### config.mk
export PLATFORM = ihp-sg13g2
export DESIGN_NAME = irq_ctrl_flat
export DESIGN_NICKNAME = d
export VERILOG_FILES = /design/src/rtl/irq_ctrl_pkg.sv /design/src/rtl/irq_ctrl_if.sv /design/src/rtl/irq_src_cond.sv /design/src/rtl/irq_ctrl.sv /design/src/flat_wrapper.sv
export SDC_FILE = /design/constraint.sdc
export NUM_CORES = 1
export LEC_CHECK = 0
export BUFFER_PORTS_ARGS = -buffer_cell sg13g2_buf_2
export CORE_MARGIN = 20
export CORE_UTILIZATION = 50
export CTS_CLUSTER_SIZE = 8
export DETAILED_ROUTE_END_ITERATION = 8
export HOLD_SLACK_MARGIN = 0.1
export PLACE_DENSITY = 0.81
export SYNTH_ARGS = -nofsm -noshare
export SYNTH_HDL_FRONTEND = slang
export SYNTH_SLANG_ARGS = --single-unit
### constraint.sdc
create_clock -name clk -period 1.84 [get_ports clk]
set_input_delay 0.368 -clock clk [delete_from_list [all_inputs] [get_ports clk]]
set_output_delay 0.368 -clock clk [all_outputs]
set_load 0.005 [all_outputs]
### src/rtl/irq_ctrl_pkg.sv
// Shared definitions for the irq_ctrl register window: word offsets and CLAIM layout.
package irq_ctrl_pkg;

    typedef enum logic [1:0] {
        IRQ_REG_PENDING = 2'd0,
        IRQ_REG_ENABLE  = 2'd1,
        IRQ_REG_EDGE    = 2'd2,
        IRQ_REG_CLAIM   = 2'd3
    } irq_reg_e;

    localparam int CLAIM_VALID_BIT = 31;
    localparam int IRQ_IDX_W       = 5;

endpackage

### src/rtl/irq_ctrl_if.sv
// CPU-side register window bus of irq_ctrl (FemtoRV mem_* signals after address decode).
interface irq_ctrl_if;
    import irq_ctrl_pkg::*;

    logic        select;
    logic [3:0]  we;
    logic        rd;
    irq_reg_e    addr;
    logic [31:0] wdata;
    logic [31:0] rdata;

    modport master (output select, we, rd, addr, wdata, input rdata);
    modport slave  (input select, we, rd, addr, wdata, output rdata);
endinterface

### src/rtl/irq_src_cond.sv
// Per-source conditioning: sample stage, history flop, edge latch; optional 2-flop
// synchronizer in front when IRQ_SYNC_EN is defined.
module irq_src_cond (
    input  logic clk,
    input  logic resetq,
    input  logic src,
    input  logic edge_sel,
    input  logic clr,
    output logic pending
);
    logic src_q;
    logic s;
    logic prev;
    logic latch;
    logic set;

`ifdef IRQ_SYNC_EN
    logic [1:0] sync;

    always_ff @(posedge clk or negedge resetq) begin
        if (!resetq) sync <= '0;
        else         sync <= {sync[0], src};
    end

    assign src_q = sync[1];
`else
    assign src_q = src;
`endif

    assign set = s & ~prev & edge_sel;

    // NOTE: non-blocking here so s, prev and latch all see pre-edge values.
    always_ff @(posedge clk or negedge resetq) begin
        if (!resetq) begin
            s     <= 1'b0;
            prev  <= 1'b0;
            latch <= 1'b0;
        end else begin
            s     <= src_q;
            prev  <= s;
            latch <= set | (latch & ~clr); // a new edge beats a simultaneous clear
        end
    end

    assign pending = edge_sel ? latch : s;
endmodule

### src/rtl/irq_ctrl.sv
// Interrupt controller: per-source enable, level/edge select, W1C pending, priority claim.
// Define IRQ_SYNC_EN to add a 2-flop synchronizer on every source input.
module irq_ctrl
    import irq_ctrl_pkg::*;
#(
    parameter int NUM_SRC = 8
) (
    input  logic               clk,
    input  logic               resetq,
    input  logic [NUM_SRC-1:0] irq_src,
    irq_ctrl_if.slave          bus,
    output logic               irq
);
    logic [NUM_SRC-1:0] enable_q, edge_q;
    logic [NUM_SRC-1:0] enable_d, edge_d;
    logic [NUM_SRC-1:0] wmask, wdata_n;
    logic [NUM_SRC-1:0] pending, active, clr;
    logic [NUM_SRC-1:0] w1c, edge_fall, claim_clr, claim_onehot;
    logic               wr, wr_pend, wr_enable, wr_edge;
    logic               claim_valid, claim_fire;
    logic [IRQ_IDX_W-1:0] claim_idx;

    assign wr        = bus.select & (|bus.we);
    assign wr_pend   = wr & (bus.addr == IRQ_REG_PENDING);
    assign wr_enable = wr & (bus.addr == IRQ_REG_ENABLE);
    assign wr_edge   = wr & (bus.addr == IRQ_REG_EDGE);
    assign wdata_n   = bus.wdata[NUM_SRC-1:0];

    always_comb begin
        for (int i = 0; i < NUM_SRC; i++) wmask[i] = bus.we[i/8];
    end

    assign enable_d = (enable_q & ~wmask) | (wdata_n & wmask);
    assign edge_d   = (edge_q & ~wmask) | (wdata_n & wmask);

    // Latch clears: W1C on edge bits, EDGE_SEL 1->0, and the claimed edge source.
    assign w1c        = wr_pend ? (wdata_n & wmask & edge_q) : '0;
    assign edge_fall  = wr_edge ? (edge_q & ~edge_d) : '0;
    assign claim_fire = bus.select & bus.rd & (bus.addr == IRQ_REG_CLAIM) & claim_valid;
    assign claim_clr  = claim_fire ? (claim_onehot & edge_q) : '0;
    assign clr        = w1c | edge_fall | claim_clr;

    for (genvar i = 0; i < NUM_SRC; i++) begin : g_src
        irq_src_cond u_cond (
            .clk      (clk),
            .resetq   (resetq),
            .src      (irq_src[i]),
            .edge_sel (edge_q[i]),
            .clr      (clr[i]),
            .pending  (pending[i])
        );
    end

    assign active      = pending & enable_q;
    assign claim_valid = |active;

    // NOTE: every always_comb output gets a default first so no latch is inferred.
    always_comb begin
        claim_idx    = '0;
        claim_onehot = '0;
        for (int i = NUM_SRC - 1; i >= 0; i--) begin
            if (active[i]) begin
                claim_idx       = IRQ_IDX_W'(i);
                claim_onehot    = '0;
                claim_onehot[i] = 1'b1;
            end
        end
    end

    always_ff @(posedge clk or negedge resetq) begin
        if (!resetq) begin
            enable_q <= '0;
            edge_q   <= '0;
            irq      <= 1'b0;
        end else begin
            if (wr_enable) enable_q <= enable_d;
            if (wr_edge)   edge_q   <= edge_d;
            irq <= |active;
        end
    end

    always_comb begin
        bus.rdata = '0;
        case (bus.addr)
            IRQ_REG_PENDING: bus.rdata[NUM_SRC-1:0] = pending;
            IRQ_REG_ENABLE:  bus.rdata[NUM_SRC-1:0] = enable_q;
            IRQ_REG_EDGE:    bus.rdata[NUM_SRC-1:0] = edge_q;
            IRQ_REG_CLAIM: begin
                if (claim_valid) begin
                    bus.rdata[CLAIM_VALID_BIT]  = 1'b1;
                    bus.rdata[IRQ_IDX_W-1:0]    = claim_idx;
                end
            end
        endcase
    end
endmodule

### src/flat_wrapper.sv
// flat-port wrapper written by rule: the top's interface ports become plain ports
module irq_ctrl_flat import irq_ctrl_pkg::*;
#(
    parameter int NUM_SRC = 8
)
  (clk, resetq, irq_src, irq, bus_select, bus_we, bus_rd, bus_addr, bus_wdata, bus_rdata);
  irq_ctrl_if bus_i ();
  input  logic clk;
  input  logic resetq;
  input  logic [NUM_SRC-1:0] irq_src;
  output logic irq;
  input wire logic [$bits(bus_i.select)-1:0] bus_select;
  input wire logic [$bits(bus_i.we)-1:0] bus_we;
  input wire logic [$bits(bus_i.rd)-1:0] bus_rd;
  input wire logic [$bits(bus_i.addr)-1:0] bus_addr;
  input wire logic [$bits(bus_i.wdata)-1:0] bus_wdata;
  output wire logic [$bits(bus_i.rdata)-1:0] bus_rdata;
  assign bus_i.select = bus_select;
  assign bus_i.we = bus_we;
  assign bus_i.rd = bus_rd;
  assign bus_i.addr = bus_addr;
  assign bus_i.wdata = bus_wdata;
  assign bus_rdata = bus_i.rdata;
  irq_ctrl #(.NUM_SRC(NUM_SRC)) u_core (.clk(clk), .resetq(resetq), .irq_src(irq_src), .bus(bus_i), .irq(irq));
endmodule
### ihp-sg13g2_excerpts/config.mk
# From ihp-sg13g2/config.mk (excerpt)
# A value set with ?= is a default, which the design's own settings replace.
export DONT_USE_CELLS += \
sg13g2_lgcp_1 \
sg13g2_sighold \
sg13g2_slgcp_1 \
sg13g2_dfrbp_2
export IO_PLACER_V ?= Metal2
export IO_PLACER_H ?= Metal3
export CORE_MARGIN ?= 17.5
export PLACE_DENSITY ?= 0.65
export MIN_ROUTING_LAYER    ?= Metal2
export MAX_ROUTING_LAYER    ?= Metal5
### ihp-sg13g2_excerpts/tech.lef
# From ihp-sg13g2/lef/sg13g2_tech.lef (excerpt)
LAYER Metal2
  TYPE ROUTING ;
  DIRECTION VERTICAL ;
  PITCH 0.48 ;
  WIDTH 0.20 ;
END Metal2
LAYER Metal3
  TYPE ROUTING ;
  DIRECTION HORIZONTAL ;
  PITCH 0.42 ;
  WIDTH 0.20 ;
END Metal3
LAYER Metal4
  TYPE ROUTING ;
  DIRECTION VERTICAL ;
  PITCH 0.48 ;
  WIDTH 0.20 ;
END Metal4
LAYER Metal5
  TYPE ROUTING ;
  DIRECTION HORIZONTAL ;
  PITCH 0.42 ;
  WIDTH 0.20 ;
END Metal5
# From ihp-sg13g2/lef/sg13g2_stdcell.lef (excerpt)
SITE CoreSite
  CLASS CORE ;
  SIZE 0.48 BY 3.78 ;
END CoreSite
### ihp-sg13g2_excerpts/setRC.tcl
# From ihp-sg13g2/setRC.tcl (excerpt)
# kohm/um and pF/um, for estimates until the routed wires are extracted.
set_layer_rc -layer Metal2 -resistance 2.53519E-03 -capacitance 1.69121E-04
set_layer_rc -layer Metal3 -resistance 1.54329E-03 -capacitance 1.82832E-04
set_layer_rc -layer Metal4 -resistance 6.31424E-04 -capacitance 1.66454E-04
set_layer_rc -layer Metal5 -resistance 6.84051E-04 -capacitance 8.57431E-05
set_wire_rc -signal -resistance 2.07259E-03 -capacitance 1.73072E-04
set_wire_rc -clock -resistance 2.48603E-03 -capacitance 1.44812E-04
### ihp-sg13g2_excerpts/cells.lib
/* Excerpt of the cell library that the flow read, with its values unchanged. Cells: for some kinds
   of gate, the type with the most total area after synthesis of run 1. It also covers part of the
   worst setup path after synthesis of run 1. Delay tables are given for some arcs of that path, cut
   to the rows and columns near its slews and loads. Of an arc's conditions, only those that set its
   delay on the path are kept. The other tables are samples, cut to their first index points. Other
   cells, attributes and tables are omitted. */
/* ihp-sg13g2/lib/sg13g2_stdcell_typ_1p20V_25C.lib */
library (sg13g2_stdcell_typ_1p20V_25C) {
  delay_model : table_lookup;
  capacitive_load_unit (1,pf);
  leakage_power_unit : "1pW";
  time_unit : "1ns";
  voltage_unit : "1V";
  nom_temperature : 25;
  nom_voltage : 1.2;
  operating_conditions (sg13g2_stdcell_typ_1p20V_25C) {
    process : 1;
    temperature : 25;
    voltage : 1.2;
  }
  power_lut_template (POWER_7x7ds1) {
    variable_1 : input_transition_time;
    variable_2 : total_output_net_capacitance;
  }
  lu_table_template (TIMING_DELAY_7x7ds1) {
    variable_1 : input_net_transition;
    variable_2 : total_output_net_capacitance;
  }
  power_lut_template (passive_POWER_7x1ds1) {
    variable_1 : input_transition_time;
  }
  cell (sg13g2_buf_1) {
    area : 7.2576;
    cell_leakage_power : 110.317;
    pin (X) {
      direction : "output";
      function : "A";
      timing () {
        related_pin : "A";
        timing_sense : positive_unate;
        timing_type : combinational;
        cell_rise (TIMING_DELAY_7x7ds1) {
          index_1 ("0.0186, 0.0966, 0.174");
          index_2 ("0.0234, 0.039, 0.0648");
          values ( \
            "0.115315, 0.158891, 0.230819", \
            "0.149228, 0.192875, 0.26469", \
            "0.170779, 0.214343, 0.286279" \
          );
        }
      }
    }
    pin (A) {
      direction : "input";
      capacitance : 0.00226339;
    }
  }
  cell (sg13g2_buf_16) {
    area : 45.36;
    pin (X) {
      direction : "output";
      function : "A";
      timing () {
        related_pin : "A";
        timing_sense : positive_unate;
        timing_type : combinational;
        cell_rise (TIMING_DELAY_7x7ds1) {
          index_1 ("0.0186, 0.0966, 0.174");
          index_2 ("0.001, 0.3744, 0.624");
          values ( \
            "0.0559696, 0.129942, 0.174003", \
            "0.09361, 0.168776, 0.212744", \
            "0.118026, 0.195208, 0.238981" \
          );
        }
      }
    }
    pin (A) {
      direction : "input";
      capacitance : 0.0170499;
    }
  }
  cell (sg13g2_dfrbpq_1) {
    area : 48.9888;
    cell_leakage_power : 510.516;
    pin (Q) {
      direction : "output";
      function : "IQ";
    }
    pin (CLK) {
      direction : "input";
      capacitance : 0.00276968;
      internal_power () {
        rise_power (passive_POWER_7x1ds1) {
          index_1 ("0.0186, 0.0966");
          values ( \
            "0.0110468, 0.0106605" \
          );
        }
      }
    }
    pin (D) {
      direction : "input";
      capacitance : 0.00141962;
    }
    pin (RESET_B) {
      direction : "input";
      capacitance : 0.00508666;
    }
    ff (IQ,IQN) {
      clear : "RESET_B'";
      clocked_on : "CLK";
      next_state : "D";
    }
  }
  cell (sg13g2_mux2_1) {
    area : 18.144;
    cell_leakage_power : 246.339;
    pin (X) {
      direction : "output";
      function : "(!S*A0)+(S*A1)";
    }
    pin (A0) {
      direction : "input";
      capacitance : 0.00278055;
    }
    pin (A1) {
      direction : "input";
      capacitance : 0.00288461;
    }
    pin (S) {
      direction : "input";
      capacitance : 0.00505031;
    }
  }
  cell (sg13g2_o21ai_1) {
    area : 9.072;
    cell_leakage_power : 126.64;
    pin (Y) {
      direction : "output";
      function : "!((A1+A2)*B1)";
      timing () {
        related_pin : "A1";
        timing_sense : negative_unate;
        timing_type : combinational;
        cell_fall (TIMING_DELAY_7x7ds1) {
          index_1 ("0.0966, 0.174");
          index_2 ("0.001, 0.0234");
          values ( \
            "0.0732122, 0.176555", \
            "0.089886, 0.206298" \
          );
        }
      }
      timing () {
        related_pin : "B1";
        timing_sense : negative_unate;
        timing_type : combinational;
        when : "(!A1 * A2)";
        cell_rise (TIMING_DELAY_7x7ds1) {
          index_1 ("0.0186, 0.0966");
          index_2 ("0.001, 0.0234");
          values ( \
            "0.0262113, 0.103863", \
            "0.049992, 0.147256" \
          );
        }
      }
      internal_power () {
        related_pin : "B1";
        rise_power (POWER_7x7ds1) {
          index_1 ("0.0186, 0.0966");
          index_2 ("0.001, 0.0234, 0.039");
          values ( \
            "0.00172614, 0.00224959, 0.00224182", \
            "0.00156982, 0.00200902, 0.00204874" \
          );
        }
      }
    }
    pin (A1) {
      direction : "input";
      capacitance : 0.00337155;
    }
    pin (A2) {
      direction : "input";
      capacitance : 0.0033406;
    }
    pin (B1) {
      direction : "input";
      capacitance : 0.00320963;
    }
  }
}
# The excerpt's cells in the synthesized netlist of run 1
# synth_cells_by_type
lib_cell	n	total_area_um2
dfrbpq_1	41	2008.5
o21ai_1	40	362.9
mux2_1	19	344.7
buf_1	29	210.5
buf_16	1	45.4
types not in the excerpt (23)	128	1148.3
all cells	258	4120.3

# Worst setup path after synthesis of run 1, arc by arc
# OpenSTA, ideal clock, no wires.
# synth_path_start
path_type	input to output
input_arrival_ns	0.3680
# synth_arcs
lib_cell	pins	edges	input_slew_ns	fanout	load_cap_pF	arc_delay_ns	out_arrival_ns
buf_16	A -> X	rise -> rise	0.0000	10	0.0400	0.0547	0.4227
buf_1	A -> X	rise -> rise	0.0231	10	0.0321	0.1415	0.5642
buf_1	A -> X	rise -> rise	0.1387	10	0.0346	0.1924	0.7566
o21ai_1	A1 -> Y	rise -> fall	0.1495	1	0.0031	0.0952	0.8518
o21ai_1	B1 -> Y	fall -> rise	0.0532	1	0.0050	0.0522	0.9040
# synth_capture
t_arrival_ns	0.9040
t_required_ns	1.4720
setup_slack_ns	0.5680

==> results of run 1 <==
-- final timing paths --
check                                                to  cells after the start                startpoint  slack (ps)
max                                        bus_rdata[2]                      6          u_core.edge_q[3]         160
max reg2reg                u_core.g_src[4].u_cond.latch                      5          u_core.edge_q[3]         740
max in group asynchronous              u_core.edge_q[7]                      3                    resetq        1050
min reg2reg                 u_core.g_src[7].u_cond.prev                      0  u_core.g_src[7].u_cond.s         220
min in group asynchronous      u_core.g_src[3].u_cond.s                      2                    resetq         490
min                            u_core.g_src[2].u_cond.s                      1                irq_src[2]         220
-- final cells by class --
type	instances	area (sq um)	share of cell area, %
tie cells	23	167	3.57
repair buffers	59	494	10.6
inverters	12	65.3	1.40
clock inverters	7	38.1	0.815
clock buffers	9	131	2.79
multi-input cells	173	1770	37.9
flip-flops and latches	41	2010	42.9
-- flip-flops by register name, indices dropped and copies added, names as in the netlist --
register                   cells
u_core.irq                     1
u_core.edge_q                  8
u_core.g_src.u_cond.s          8
u_core.enable_q                8
u_core.g_src.u_cond.prev       8
u_core.g_src.u_cond.latch      8
-- worst register-to-register path: stages, from the launching register on --
cell      delay [ps]
dfrbpq_1         260
mux2_1           200
nand2_1           90
nand2_1          150
nor4_1           200
o21ai_1           90
-- layout by cell type, fill, tap and decap left out --
| cell type | count |
|---|---|
| nor4_1 | 4 |
| o21ai_1 | 40 |
| a221oi_1 | 2 |
| and4_1 | 1 |
| xnor2_1 | 1 |
| tielo | 23 |
| nand3b_1 | 3 |
| nor2b_1 | 7 |
| nand4_1 | 3 |
| a21oi_1 | 13 |
| nor3_1 | 8 |
| nor2_1 | 11 |
| dfrbpq_1 | 41 |
| mux2_1 | 19 |
| a22oi_1 | 6 |
| inv_1 | 19 |
| nand2_1 | 26 |
| nand2b_1 | 7 |
| and2_1 | 4 |
| xor2_1 | 4 |
| buf_2 | 36 |
| or2_1 | 2 |
| buf_4 | 9 |
| and3_1 | 3 |
| or3_1 | 1 |
| a21o_1 | 2 |
| buf_1 | 23 |
| nand3_1 | 6 |
-- synth_stat cells (2+ instances only) --
cell,count
nor3_1,8
or2_1,2
mux2_1,19
xor2_1,4
dfrbpq_1,41
a21o_1,2
nor4_1,4
buf_1,29
and3_1,3
nor2b_1,7
o21ai_1,40
nor2_1,11
nand3_1,6
nand3b_1,3
nand4_1,3
inv_1,12
nand2b_1,7
a22oi_1,6
a21oi_1,13
nand2_1,26
and2_1,4
a221oi_1,2
-- where the power goes --
group          internal (uW)  total (uW)  switching, uW
clock network            191         396            205
registers               1320        1400           81.6
logic                    182         369            187
total                   1690        2170            474
-- through the flow --
stage	cell area [sq um]	hold WS (ps)	total power, uW	instances
after floorplan	4280	201	1650	280
after global placement	4510	212	1770	308
after detailed placement	4510	215	1780	308
after CTS	4680	206	2180	324
after global routing	4680	180	2270	324
final	4680	219	2170	324
-- cells by family after synthesis --
group	after synthesis	share of synthesized area, %
AND/OR/NAND/NOR	86	18.4
AO/OA/AOI/OAI	63	14.6
buffers and inverters	43	8.01
flip-flops	41	48.7
multiplexers	19	8.37
XOR/XNOR	5	1.76
other	1	0.176
-- metal layers --
| metal | wire, um | vias to the layer above |
|---|---|---|
| Metal5 | 0 | - |
| Metal4 | 311 | 0 |
| Metal3 | 3390 | 51 |
| Metal2 | 4170 | 792 |
| Metal1 | - | 1009 |
==> metrics.txt, run 1 <==
# TYPE chip_impl_metric gauge
chip_impl_metric{name="postRouteAntennaNets",unit=""} 0
chip_impl_metric{name="synth_seq_cells",unit=""} 41
chip_impl_metric{name="yosysWarningCount",unit=""} 1
chip_impl_metric{name="crit_arrival",unit="ps"} 1310
chip_impl_metric{name="worstSkewPairLatency",unit="ps"} 230
chip_impl_metric{name="post_cts_resize_count",unit=""} 0
chip_impl_metric{name="grt_pass1_wl",unit="um"} 12300
chip_impl_info{name="end_kind",value="primary output"} 1
chip_impl_metric{name="yosysUniqueCellTypes",unit=""} 28
chip_impl_metric{name="gpl.final_weighted_congestion",unit=""} 0.511
chip_impl_metric{name="cts_made_buffers",unit=""} 9
chip_impl_metric{name="yosysTopAreaCellShare",unit="%"} 48.7
chip_impl_metric{name="gate_count_post_synth",unit=""} 258
chip_impl_metric{name="dr.pass1.iters",unit=""} 4
chip_impl_metric{name="start_util",unit="%"} 52.5
chip_impl_info{name="timing.hold.worst.class",value="input pin to flip-flop"} 1
chip_impl_info{name="grt.busiest_layer",value="Metal2"} 1
chip_impl_metric{name="nets",unit=""} 369
chip_impl_metric{name="static_leakage",unit="uW"} 0.218
chip_impl_metric{name="place_worst_setup_slack",unit="ps"} 357
chip_impl_metric{name="clk_transition_reported_paths",unit="ps"} 50
chip_impl_metric{name="fmaxAchievable",unit="GHz"} 0.595
chip_impl_metric{name="cts_hold_buffers",unit=""} 0
chip_impl_metric{name="hold_violations",unit=""} 0
chip_impl_metric{name="final_skew",unit="ps"} 6.27
chip_impl_metric{name="route.detailed.drc",unit=""} 0
chip_impl_metric{name="die_height",unit="um"} 131
chip_impl_metric{name="cp_max_fo",unit=""} 7
chip_impl_metric{name="drive_above_1_share",unit="%"} 13.9
chip_impl_metric{name="wl_per_cell",unit="um"} 24.3
chip_impl_metric{name="synthesized_area",unit="sq um"} 4120
chip_impl_metric{name="numPortBuffers",unit=""} 35
chip_impl_metric{name="clock_sink_count",unit=""} 41
chip_impl_metric{name="io-pin-count",unit=""} 83
chip_impl_metric{name="use_metal2",unit="%"} 16.8
chip_impl_metric{name="syn_avg_cell_area",unit="sq um"} 16.0
chip_impl_metric{name="antenna_found_initial",unit=""} 0
chip_impl_metric{name="detailed_place_hpwl",unit="um"} 6300
chip_impl_info{name="slowest_stage",value="dfrbpq_1"} 1
chip_impl_metric{name="cts_post_setup_buffers_inserted",unit=""} 0
chip_impl_metric{name="final.fill_count",unit=""} 437
chip_impl_metric{name="grt_pass1_vias",unit=""} 1939
chip_impl_info{name="setup.worst_path.start_class",value="flip-flop"} 1
chip_impl_metric{name="finalCoreUtilization",unit="%"} 59.6
chip_impl_info{name="outcome",value="finished, final reports clean"} 1
chip_impl_metric{name="detail_route.iter0.violations",unit=""} 77
chip_impl_metric{name="h-tree-depth",unit=""} 3
chip_impl_metric{name="vias",unit=""} 1852
chip_impl_metric{name="nWellTaps",unit=""} 0
chip_impl_metric{name="cp_data_required_time",unit="ps"} 1470
chip_impl_info{name="unrepaired_setup_endpoints_after_global_routing",value="false"} 1
chip_impl_info{name="path_delay_family",value="simple AND/OR/NAND/NOR gates"} 1
chip_impl_metric{name="groute.usage.overall",unit="%"} 6.56
chip_impl_metric{name="metal4_track_demand_over_resource",unit="%"} 0
chip_impl_metric{name="total_routed_length",unit="um"} 7870
chip_impl_metric{name="via_cell_ratio",unit=""} 5.72
chip_impl_metric{name="fanout_violations",unit=""} 0
chip_impl_metric{name="die_area",unit="sq um"} 17100
chip_impl_info{name="clock_tree_from_tritoncts",value="built"} 1
chip_impl_metric{name="antenna-diode-count",unit=""} 0
chip_impl_metric{name="period_share",unit="%"} 91.4
chip_impl_metric{name="core-area",unit="sq um"} 7850
chip_impl_info{name="crit_chain",value="mux2_1 > nand2_1 > nand2_1 > or3_1 > o21ai_1 > buf_2"} 1
chip_impl_metric{name="yosysSeqAreaShare",unit="%"} 48.7
chip_impl_metric{name="power.density_cell_area",unit="nW/um^2"} 463
chip_impl_info{name="ctsRootBufferMaster",value="buf_4"} 1
chip_impl_metric{name="maxSlewViolCount",unit=""} 0
chip_impl_metric{name="std_cell_rows",unit=""} 23
chip_impl_metric{name="setup_slack",unit="ps"} 159
chip_impl_metric{name="ir_drop",unit="uV"} 3750
chip_impl_metric{name="min_period",unit="ps"} 1680
chip_impl_metric{name="global_route.usage.metal3",unit="%"} 10.3
chip_impl_info{name="timing_worst_setup_path_type",value="flip-flop to primary output"} 1
chip_impl_info{name="synth_top_area_cell",value="dfrbpq_1"} 1
chip_impl_metric{name="setup_viols_final",unit=""} 0
chip_impl_metric{name="grt-ovfl-total",unit=""} 0
chip_impl_metric{name="timing.slew.headroom",unit="%"} 84.1
chip_impl_info{name="synth_area_leaders",value="dfrbpq_1, o21ai_1, mux2_1, buf_1, nand2_1"} 1
chip_impl_metric{name="synthToLayoutAreaGrowth",unit="%"} 13.5
chip_impl_metric{name="critical-path-max-stage-delay",unit="ps"} 260
chip_impl_metric{name="worstPathBufferInverterCount",unit=""} 1
chip_impl_metric{name="totalNegativeSetupSlack",unit="ps"} 0
chip_impl_metric{name="timing_worst_slew_pin_value",unit="ps"} 399
chip_impl_metric{name="chipWidth",unit="um"} 131
chip_impl_info{name="synth_top_flop_cell",value="dfrbpq_1"} 1
chip_impl_metric{name="timing.max_cap.violations",unit=""} 0
chip_impl_metric{name="clock_path_buffers",unit=""} 2
chip_impl_info{name="critPathMostFrequentCell",value="nand2_1"} 1
chip_impl_metric{name="grt_start_max_net_pins",unit=""} 9
No activity file was read; power rests on OpenSTA's default activity.
==> run 2: changes to the inputs <==
Settings changed: ABC_CLOCK_PERIOD_IN_PS set to 1840, CORE_UTILIZATION 50 to 55, PLACE_DENSITY 0.81 to 0.82.
==> run 2 against run 1 <==
Compared with the run above: fmax down 1.0%; largest cell class unchanged; final area fell by 0.78%; combinational power fell by 1%; clock skew shrank 2.8 ps; via count up 0.32%; core utilization increased by 5.3 points; global-route usage grew 0.49 points; non-clock buffer count shrank 6; highest routed layer is now Metal5.
==> metrics.txt, run 2 (same netlist as run 1, synthesis figures left out) <==
# TYPE chip_impl_metric gauge
chip_impl_metric{name="via_cell_ratio",unit=""} 5.84
chip_impl_metric{name="cts_hold_buffers",unit=""} 0
chip_impl_info{name="worstSetupEndpoint",value="bus_rdata[2]"} 1
chip_impl_info{name="critical_path.startpoint",value="u_core.edge_q[1]"} 1
chip_impl_metric{name="clk_transition_reported_paths",unit="ps"} 40
chip_impl_metric{name="core-area",unit="sq um"} 7150
chip_impl_metric{name="timing.reg2reg.setup_slack",unit="ps"} 680
chip_impl_info{name="regToRegEndpoint",value="u_core.g_src[5].u_cond.latch"} 1
chip_impl_metric{name="timing.slew.headroom",unit="%"} 84.6
chip_impl_metric{name="power_frac_clock",unit="%"} 18.3
chip_impl_metric{name="total_routed_length",unit="um"} 7850
chip_impl_metric{name="antenna-diode-count",unit=""} 0
chip_impl_metric{name="power.combinational.fraction",unit="%"} 16.9
chip_impl_metric{name="reg2reg_depth",unit=""} 5
chip_impl_metric{name="clock_sink_count",unit=""} 41
chip_impl_metric{name="route.detailed.drc",unit=""} 0
chip_impl_info{name="setup.worst_path.start_class",value="flip-flop"} 1
chip_impl_metric{name="final.fill_count",unit=""} 359
chip_impl_metric{name="grt_pass1_vias",unit=""} 1909
chip_impl_metric{name="totalNegativeSetupSlack",unit="ps"} 0
chip_impl_metric{name="cp_data_required_time",unit="ps"} 1470
chip_impl_metric{name="chipWidth",unit="um"} 127
chip_impl_metric{name="placedInstanceArea",unit="sq um"} 4470
chip_impl_info{name="end_kind",value="primary output"} 1
chip_impl_metric{name="grt_start_max_net_pins",unit=""} 9
chip_impl_metric{name="wl_per_cell",unit="um"} 24.7
chip_impl_metric{name="ir_drop",unit="uV"} 4690
chip_impl_metric{name="worstSkewPairLatency",unit="ps"} 230
chip_impl_metric{name="final_skew",unit="ps"} 3.47
chip_impl_metric{name="static_leakage",unit="uW"} 0.182
chip_impl_metric{name="numPortBuffers",unit=""} 35
chip_impl_info{name="timing.hold.worst.class",value="input pin to flip-flop"} 1
chip_impl_metric{name="io-pin-count",unit=""} 83
chip_impl_metric{name="clock_path_buffers",unit=""} 2
chip_impl_metric{name="switching_part_of_the_total",unit="%"} 21.8
chip_impl_metric{name="netSwitchingPower",unit="uW"} 471
chip_impl_metric{name="die_area",unit="sq um"} 16000
chip_impl_metric{name="power.density_cell_area",unit="nW/um^2"} 466
chip_impl_metric{name="crit_arrival",unit="ps"} 1330
chip_impl_metric{name="timing.max_cap.violations",unit=""} 0
chip_impl_metric{name="finalInstanceArea",unit="sq um"} 4640
chip_impl_metric{name="antenna_found_initial",unit=""} 0
chip_impl_metric{name="detailed_place_hpwl",unit="um"} 6120
chip_impl_metric{name="area_taken_by_multi_input_logic_gates",unit="sq um"} 1770
chip_impl_metric{name="power.internal",unit="uW"} 1690
chip_impl_metric{name="nets",unit=""} 363
chip_impl_metric{name="cts_post_setup_buffers_inserted",unit=""} 0
chip_impl_metric{name="cp_max_fo",unit=""} 6
chip_impl_metric{name="dr.pass1.iters",unit=""} 4
chip_impl_info{name="unrepaired_setup_endpoints_after_global_routing",value="false"} 1
chip_impl_metric{name="post_cts_resize_count",unit=""} 0
chip_impl_metric{name="maxSlewViolCount",unit=""} 0
chip_impl_info{name="reg2reg_from",value="u_core.edge_q[1]"} 1
chip_impl_metric{name="finalCoreUtilization",unit="%"} 65.0
chip_impl_info{name="layout.cells.most_common_list",value="dfrbpq_1, o21ai_1, buf_2, nand2_1, tielo"} 1
chip_impl_metric{name="start_util",unit="%"} 57.7
chip_impl_metric{name="drive_above_1_share",unit="%"} 14.5
chip_impl_info{name="timing_worst_setup_path_type",value="flip-flop to primary output"} 1
chip_impl_metric{name="period_share",unit="%"} 92.3
chip_impl_metric{name="synthToLayoutAreaGrowth",unit="%"} 12.6
chip_impl_metric{name="fmaxAchievable",unit="GHz"} 0.589
chip_impl_metric{name="h-tree-depth",unit=""} 3
chip_impl_info{name="clock_tree_from_tritoncts",value="built"} 1
chip_impl_metric{name="gpl.final_weighted_congestion",unit=""} 0.520
chip_impl_metric{name="nWellTaps",unit=""} 0
chip_impl_metric{name="seq_power_share",unit="%"} 64.8
chip_impl_metric{name="cts_made_buffers",unit=""} 9
chip_impl_metric{name="timing_worst_slew_pin_value",unit="ps"} 387
chip_impl_info{name="layout_commonest_cell",value="dfrbpq_1"} 1
chip_impl_metric{name="min_period",unit="ps"} 1700
chip_impl_metric{name="grt_pass1_wl",unit="um"} 12100
chip_impl_metric{name="postRouteAntennaNets",unit=""} 0
chip_impl_metric{name="die_height",unit="um"} 127
chip_impl_metric{name="setup_viols_final",unit=""} 0
chip_impl_metric{name="vias",unit=""} 1858
chip_impl_info{name="ctsRootBufferMaster",value="buf_4"} 1
chip_impl_info{name="outcome",value="finished, final reports clean"} 1
chip_impl_metric{name="hold_violations",unit=""} 0
chip_impl_metric{name="layout.area.seq",unit="sq um"} 2010
chip_impl_metric{name="fanout_violations",unit=""} 0
chip_impl_metric{name="std_cell_rows",unit=""} 22
chip_impl_metric{name="grt-ovfl-total",unit=""} 0
chip_impl_metric{name="detail_route.iter0.violations",unit=""} 108
chip_impl_metric{name="groute.usage.overall",unit="%"} 7.05
==> run 2: cell types whose count changed in the layout (fill, tap and decap cells not counted) <==
cell | previous run | this run
buf_4 | 9 | 10
buf_1 | 23 | 16
==> run 2: layer usage <==
layer   wire [um]  GRT usage (%)  vias to the layer above
Metal1          -              -                     1001
Metal2       4090           18.3                      805
Metal3       3370           10.7                       49
Metal4        355          0.150                        3
Metal5         30              0                        -
==> run 2: metrics by stage <==
| stage | total power, uW | cells | hold WS (ps) | setup slack [ps] |
|---|---|---|---|---|
| after floorplan | 1650 | 280 | 201 | 568 |
| after global placement | 1760 | 302 | 207 | 363 |
| after detailed placement | 1780 | 302 | 215 | 366 |
| after CTS | 2180 | 318 | 201 | 120 |
| after global routing | 2270 | 318 | 187 | 40.5 |
| final | 2160 | 318 | 222 | 141 |
==> run 2: layout make-up <==
| cell class | instances | area share, % |
|---|---|---|
| clock buffers | 9 | 2.81 |
| clock inverters | 7 | 0.821 |
| inverters | 12 | 1.41 |
| multi-input cells | 173 | 38.2 |
| flip-flops and latches | 41 | 43.3 |
| tie cells | 23 | 3.60 |
| repair buffers | 53 | 9.85 |
==> run 2: worst max-delay path, stage by stage (launching register included) <==
cell	delay [ps]
dfrbpq_1	220
mux2_1	190
and2_1	110
nand2b_1	180
or3_1	180
o21ai_1	120
buf_2	110
==> run 2: worst min path at each step <==
stage,startpoint,slack (ps),to,cells after the start
after global placement,u_core.g_src[5].u_cond.s,210,u_core.g_src[5].u_cond.prev,0
after CTS,irq_src[1],200,u_core.g_src[1].u_cond.s,1
after global routing,irq_src[0],190,u_core.g_src[0].u_cond.s,1
final,irq_src[1],220,u_core.g_src[1].u_cond.s,1
after floorplan,u_core.g_src[5].u_cond.s,200,u_core.g_src[5].u_cond.prev,0
after detailed placement,u_core.g_src[5].u_cond.s,210,u_core.g_src[5].u_cond.prev,0
==> run 2: power groups by stage <==
| stage | Clock, uW | Combinational, uW | Sequential, uW |
|---|---|---|---|
| after floorplan | 0 | 263 | 1390 |
| after detailed placement | 0 | 363 | 1410 |
| after global routing | 446 | 409 | 1410 |
| after CTS | 410 | 365 | 1400 |
| final | 396 | 365 | 1400 |
| after global placement | 0 | 355 | 1410 |
